$ cat src/rtl/seq_pattern_detector.sv
// Serial pattern detector: matches a runtime-loaded W-bit pattern against a qualified bit stream.
// Optional saturating match counter enabled by defining SEQ_PATTERN_DETECTOR_COUNT_EN.
module seq_pattern_detector #(
  parameter int W  = 4,
  parameter int CW = 8
) (
  input  logic          clk,
  input  logic          rst_n,
  input  logic          load,
  input  logic [W-1:0]  pattern,
  input  logic          overlap,
  input  logic          in_valid,
  input  logic          in_bit,
  output logic          out_mealy,
  output logic          out_moore,
  output logic [CW-1:0] match_cnt
);

  localparam int FW = (W > 2) ? $clog2(W) : 1;

  typedef enum logic [1:0] {
    IDLE  = 2'd0,
    FILL  = 2'd1,
    ARMED = 2'd2,
    HIT   = 2'd3
  } state_t;

  state_t          state;
  logic [W-1:0]    pat_q;
  logic            ovl_q;
  logic [W-2:0]    hist;
  logic [FW-1:0]   fill;
  logic [W-1:0]    window;
  logic            match;

  assign window = {hist, in_bit};

  // HIT only carries a full history when overlapping; otherwise it was cleared on entry.
  assign match = ((state == ARMED) || ((state == HIT) && ovl_q)) &&
                 in_valid && !load && (window == pat_q);

  assign out_mealy = match;

  always_ff @(posedge clk or negedge rst_n) begin
    if (!rst_n) begin
      state     <= IDLE;
      pat_q     <= '0;
      ovl_q     <= 1'b0;
      hist      <= '0;
      fill      <= '0;
      out_moore <= 1'b0;
    end else if (load) begin
      state     <= FILL;
      pat_q     <= pattern;
      ovl_q     <= overlap;
      hist      <= '0;
      fill      <= '0;
      out_moore <= 1'b0;
    end else begin
      out_moore <= 1'b0;
      case (state)
        IDLE: begin
          state <= IDLE;
        end
        FILL: begin
          if (in_valid) begin
            hist <= window[W-2:0];
            fill <= fill + FW'(1);
            if (fill == FW'(W - 2)) state <= ARMED;
          end
        end
        ARMED, HIT: begin
          if ((state == HIT) && !ovl_q) begin
            // A valid bit here is the first bit of a fresh window.
            if (in_valid) begin
              hist  <= window[W-2:0];
              fill  <= FW'(1);
              state <= (W == 2) ? ARMED : FILL;
            end else begin
              fill  <= '0;
              state <= FILL;
            end
          end else if (match) begin
            state     <= HIT;
            out_moore <= 1'b1;
            if (ovl_q) begin
              hist <= window[W-2:0];
            end else begin
              hist <= '0;
              fill <= '0;
            end
          end else begin
            if (in_valid) hist <= window[W-2:0];
            state <= ARMED;
          end
        end
        default: begin
          state <= IDLE;
        end
      endcase
    end
  end

`ifdef SEQ_PATTERN_DETECTOR_COUNT_EN
  always_ff @(posedge clk or negedge rst_n) begin
    if (!rst_n) begin
      match_cnt <= '0;
    end else if (load) begin
      match_cnt <= '0;
    end else if (match && (match_cnt != '1)) begin
      match_cnt <= match_cnt + CW'(1);
    end
  end
`else
  assign match_cnt = '0;
`endif

endmodule

$ cat config.mk
export PLATFORM = asap7
export DESIGN_NAME = seq_pattern_detector
export DESIGN_NICKNAME = d
export VERILOG_FILES = /design/src/rtl/seq_pattern_detector.sv
export SDC_FILE = /design/constraint.sdc
export NUM_CORES = 1
export LEC_CHECK = 0
export BUFFER_PORTS_ARGS = -buffer_cell BUFx2_ASAP7_75t_R
export CAP_MARGIN = 20
export CORE_MARGIN = 0.75
export CORE_UTILIZATION = 42
export CORNER = WC
export DETAILED_ROUTE_END_ITERATION = 7
export PLACE_DENSITY = 0.66
export SYNTH_ARGS = -nofsm -noshare
export SYNTH_HDL_FRONTEND = slang
export SYNTH_SLANG_ARGS = --single-unit
$ cat constraint.sdc
# times in ps, capacitances in fF
create_clock -name clk -period 695 [get_ports clk]
set_clock_uncertainty 15 [all_clocks]
set_input_delay 104.25 -clock clk [delete_from_list [all_inputs] [get_ports clk]]
set_output_delay 104.25 -clock clk [all_outputs]
set_load 2 [all_outputs]
; Word-level counts from Yosys, hierarchy flattened
; Cells that the tools add are included.
[op_classes]
n_addsub = 1
reduce_logical = 13
n_eq_ne = 9
n_mux = 23
[op_table]
columns = operator, count
row1 = $mux 2, 9
row2 = $mux 3, 5
row3 = $ne 4x4->1 const B, 2
row4 = $eq 2x2->1 const B, 3
row5 = $mux 1, 6
row6 = $ne 3x3->1 const B, 2
row7 = $pmux 2 s3, 1
row8 = $pmux 3 s2, 1
row9 = $logic_and 1x1->1, 5
row10 = $eq 4x4->1, 1
row11 = $pmux 2 s2, 1
row12 = $reduce_and 4->1, 1
row13 = $reduce_bool 3->1, 1
row14 = $add 2x1->2 const B, 1
row15 = $eq 2x1->1 const B, 1
row16 = $logic_not 1->1, 2
row17 = $logic_not 2->1, 1
row18 = $reduce_and 2->1, 1
row19 = $reduce_or 2->1, 1
row20 = $logic_or 1x1->1, 1
[totals]
reg_bits = 13
out_inout_bits = 10

; Longest topological paths before layout
[depth]
depth_word = 10
ltp_mapped = 6
ltp_nobuf = 5

; Worst setup path after synthesis
; No wires, ideal clock.
[synth_timing]
path_kind = register to output
start = register state[0]
end = output port out_mealy
slack_ps = 328.4
path_buffers = 0
path_stages_with_launch = 4
t_arrival_ps = 247.4
cell_sequence = DFFASRHQNx1 INVx1 AOI21x1 AND4x2
[synth_via]
elab_chain_len = 6
word_cells_on_any_way = 7
cone_classes = 2 x eq/ne / 5 x reduce/logical
[synth_lines]
columns = element, line_no
row1 = from (decl), 28  ; state_t state;
row2 = from (signal assigned), 78  ; state <= (W == 2) ? ARMED : FILL;
row3 = $eq 2x2->1, 39  ; assign match = ((state == ARMED) || ((state == HIT) && ovl_q)) &&
row4 = $logic_and 1x1->1, 39
row5 = $logic_or 1x1->1 *, 39
row6 = $logic_and 1x1->1 *, 39
row7 = $logic_and 1x1->1 * (2 in series), 40  ; in_valid && !load && (window == pat_q);
row8 = to (decl), 14  ; output logic out_mealy,
; Every way passes the cells marked *; elsewhere a longest branch is shown, timed or not.

; Worst setup path in the final report
; Ends and elaborated chain as after synthesis.

==> results.md <==
* Nets at around 120
* Clk slew on worst S/H paths at 38 ps
* Root buf cell: BUFx2
* Largest net degree at the start of global routing at 14
* Synth Instances at 81
* Max Fclk at 2040 MHz
* Avg Cell Area, Syn at 0.138 sq um
* Final period utilization at 70.6%
* Drt wl/cell at 1.23 microns
* Crit Reg-Reg Startpoint: state[0]$_DFFE_PN0P_
* DRC at 0
* Area leader, netlist: DFFASRHQNx1
* Final hold vios at 0
* CTS max path bufs at 2
* Seq/Total Area, Yosys at between 40 and 50%
* CTS tree: done
* GRT Total Usage at between 5 and 6%
* Pwr Density at 2580 nW/um^2
* Area Growth Syn to Fin at 19.9%
* I/O pin total at 20
* Status: completed
* CTS buffer count at 3
* FF-to-FF setup slack at 318 ps
* IO Port Bufs at 11
* Final ANT Viol Nets at 0
* Crit Path Max Fanout at 6
* Post-cts repair resize count at 0
* Die Footprint at approximately 44 sq um
* Final instance area at 13.4 sq um
* Dpl cells at 137
* Iteration-0 DRC Markers at 20
* Initial Util at between 40% and 50%
* Layout Cells excl Fill at between 100 and 150
* Max_slew headroom at 70.8%
* H-Tree Depth at 1
* Post-Route WL at 174 microns
* Die width at approximately 6.7 microns
* Overflow after GRT at 0
* Synth top area share at 44.0%
* Area after DPL at 13.2 sq um
* Worst-skew pair later-pin latency at 62 ps
* GP Congestion at 0.489
* Final setup vio count at 0
* Num rows at 18
* Commonest non-fill, non-tap cell in the layout: BUFx2
* Mean number of vias per cell at 5.21
* Synth Cell Area at approximately 11 sq um
* Core area at 24.9 sq um
* Slew Viols, Final at 0
* Post-CTS Hold Buffers at 0
* CP endpoint kind: output pin
* Leakage at 0.108 uW
* Detailed placement HPWL at 134 microns
* DR vias at 734
* Worst Reg-to-Reg Cells at 5
* Top cells by area, synth: DFFASRHQNx1 44%, BUFx2 5.9%, AO21x1 5.5%
* Peak VDD IR at between 0.001 and 0.0015 V
* Register bit total from synthesis at 13
* CP Data Arrival Time at 371 ps
* Worst r2r dst: fill[0]$_DFFE_PN0P_
* Fillers at 153
* Setup Fix Bufs, Post-CTS at 0
* Die Y at about 6.7 microns
* Worst slew pin tran at approximately 93 ps
* Unrepaired setup endpoints after global routing: false
* First-pass GRT wire length at 303 microns
* Final TNS setup at 0 ps
* Crit path required time at 576 ps
* Final min period at ~500 ps
* DR pass1 iterations at 2
* Diode count at 0
* Vias in the first global route at between 700 and 800
* Storage element area at 4.93 sq um
* Worst Hold Class: in -> async
* Area of the multi-input gates at 5.10 sq um
* Yosys cell types at 27
* Clk sinks at 13
* Syn. warnings at 1
* Startpoint Class: register
* Share of layout cells above drive strength 1 at about 23%
* Max-cap violations at 0
* Most frequent cells in the layout: 15 x BUFx2, 13 x DFFASRHQNx1, 13 x TIEHIx1
* CP Class: reg -> out
-- layout make-up --
type                            instances  area share, %
Sequential cell                        13           36.7
Tap cell                               36           7.81
Multi-Input combinational cell         48           38.0
Tie cell                               21           6.83
Clock buffer                            4           2.17
Timing Repair Buffer                   11           5.97
Inverter                                8           2.60
-- how the worst max path moves through the flow --
stage,depth (start not counted),to,startpoint,slack [ps]
floorplan,3,out_mealy,state[0]$_DFFE_PN0P_,328
global placement,5,out_mealy,load,252
detailed placement,5,out_mealy,load,247
CTS,4,out_mealy,state[0]$_DFFE_PN0P_,202
global route,4,out_mealy,state[0]$_DFFE_PN0P_,185
finish,4,out_mealy,state[0]$_DFFE_PN0P_,204
-- kinds of logic after synthesis --
kind of cell	Yosys count	synth area share, %
XOR/XNOR	4	6.24
other	2	0.780
buffers and inverters	18	9.75
AND/OR/NAND/NOR	29	24.3
flip-flops	13	44.0
AO/OA/AOI/OAI	15	15.0
-- state kept, by name (all words and copies together), names as in the netlist --
register   cells
state          2
ovl_q          1
pat_q          4
fill           2
hist           3
out_moore      1
-- critical path, stage by stage (launching register included) --
cell and delay, ps:
DFFASRHQNx1 120, INVx1 54, AOI21x1 35, AND4x2 63
BUFx2 36
-- through the flow --
step | util [%] | total power (uW) | hold WS [ps] | worst slack (ps)
final | 53.9 | 34.7 | 25.5 | 204
after global routing | 53.9 | 36.4 | 24.3 | 185
after CTS | 53.9 | 35.0 | 25.4 | 202
after detailed placement | 52.7 | 24.7 | 89.7 | 247
after global placement | 52.7 | 24.7 | 88.5 | 252
after floorplan | - | 23.7 | 61.0 | 328
-- report_power, final --
group	leakage [uW]	switching, uW	total [uW]	internal, uW
clock	0.00377	5.75	10.3	4.54
sequential	0.0290	1.67	16.0	14.3
combinational	0.0756	4.42	8.45	3.95
-- synthesized netlist by cell type, drive strengths merged --
cell type,number
INV,8
NOR2,7
OR4,1
DFFASRHQN,13
TIEHI,1
OA21,1
XOR2,1
OR3,2
NAND2,3
OAI21,1
AND2,1
OR2,3
TIELO,1
BUF,10
AOI211,2
XNOR2,3
NOR3,1
AO21,8
AOI21,2
AND3,7
AND5,1
AO221,1
AND4,3
-- metal layers --
metal | vias up | wire length [microns] | global-route usage (%)
M7 | - | 0 | 0
M6 | 0 | 0 | 0
M5 | 0 | 11 | 3.85
M4 | 12 | 14 | 2.15
M3 | 41 | 75 | 9.95
M2 | 397 | 72 | 12.5
M1 | 284 | - | -
Power figures use the tool's default switching activity.
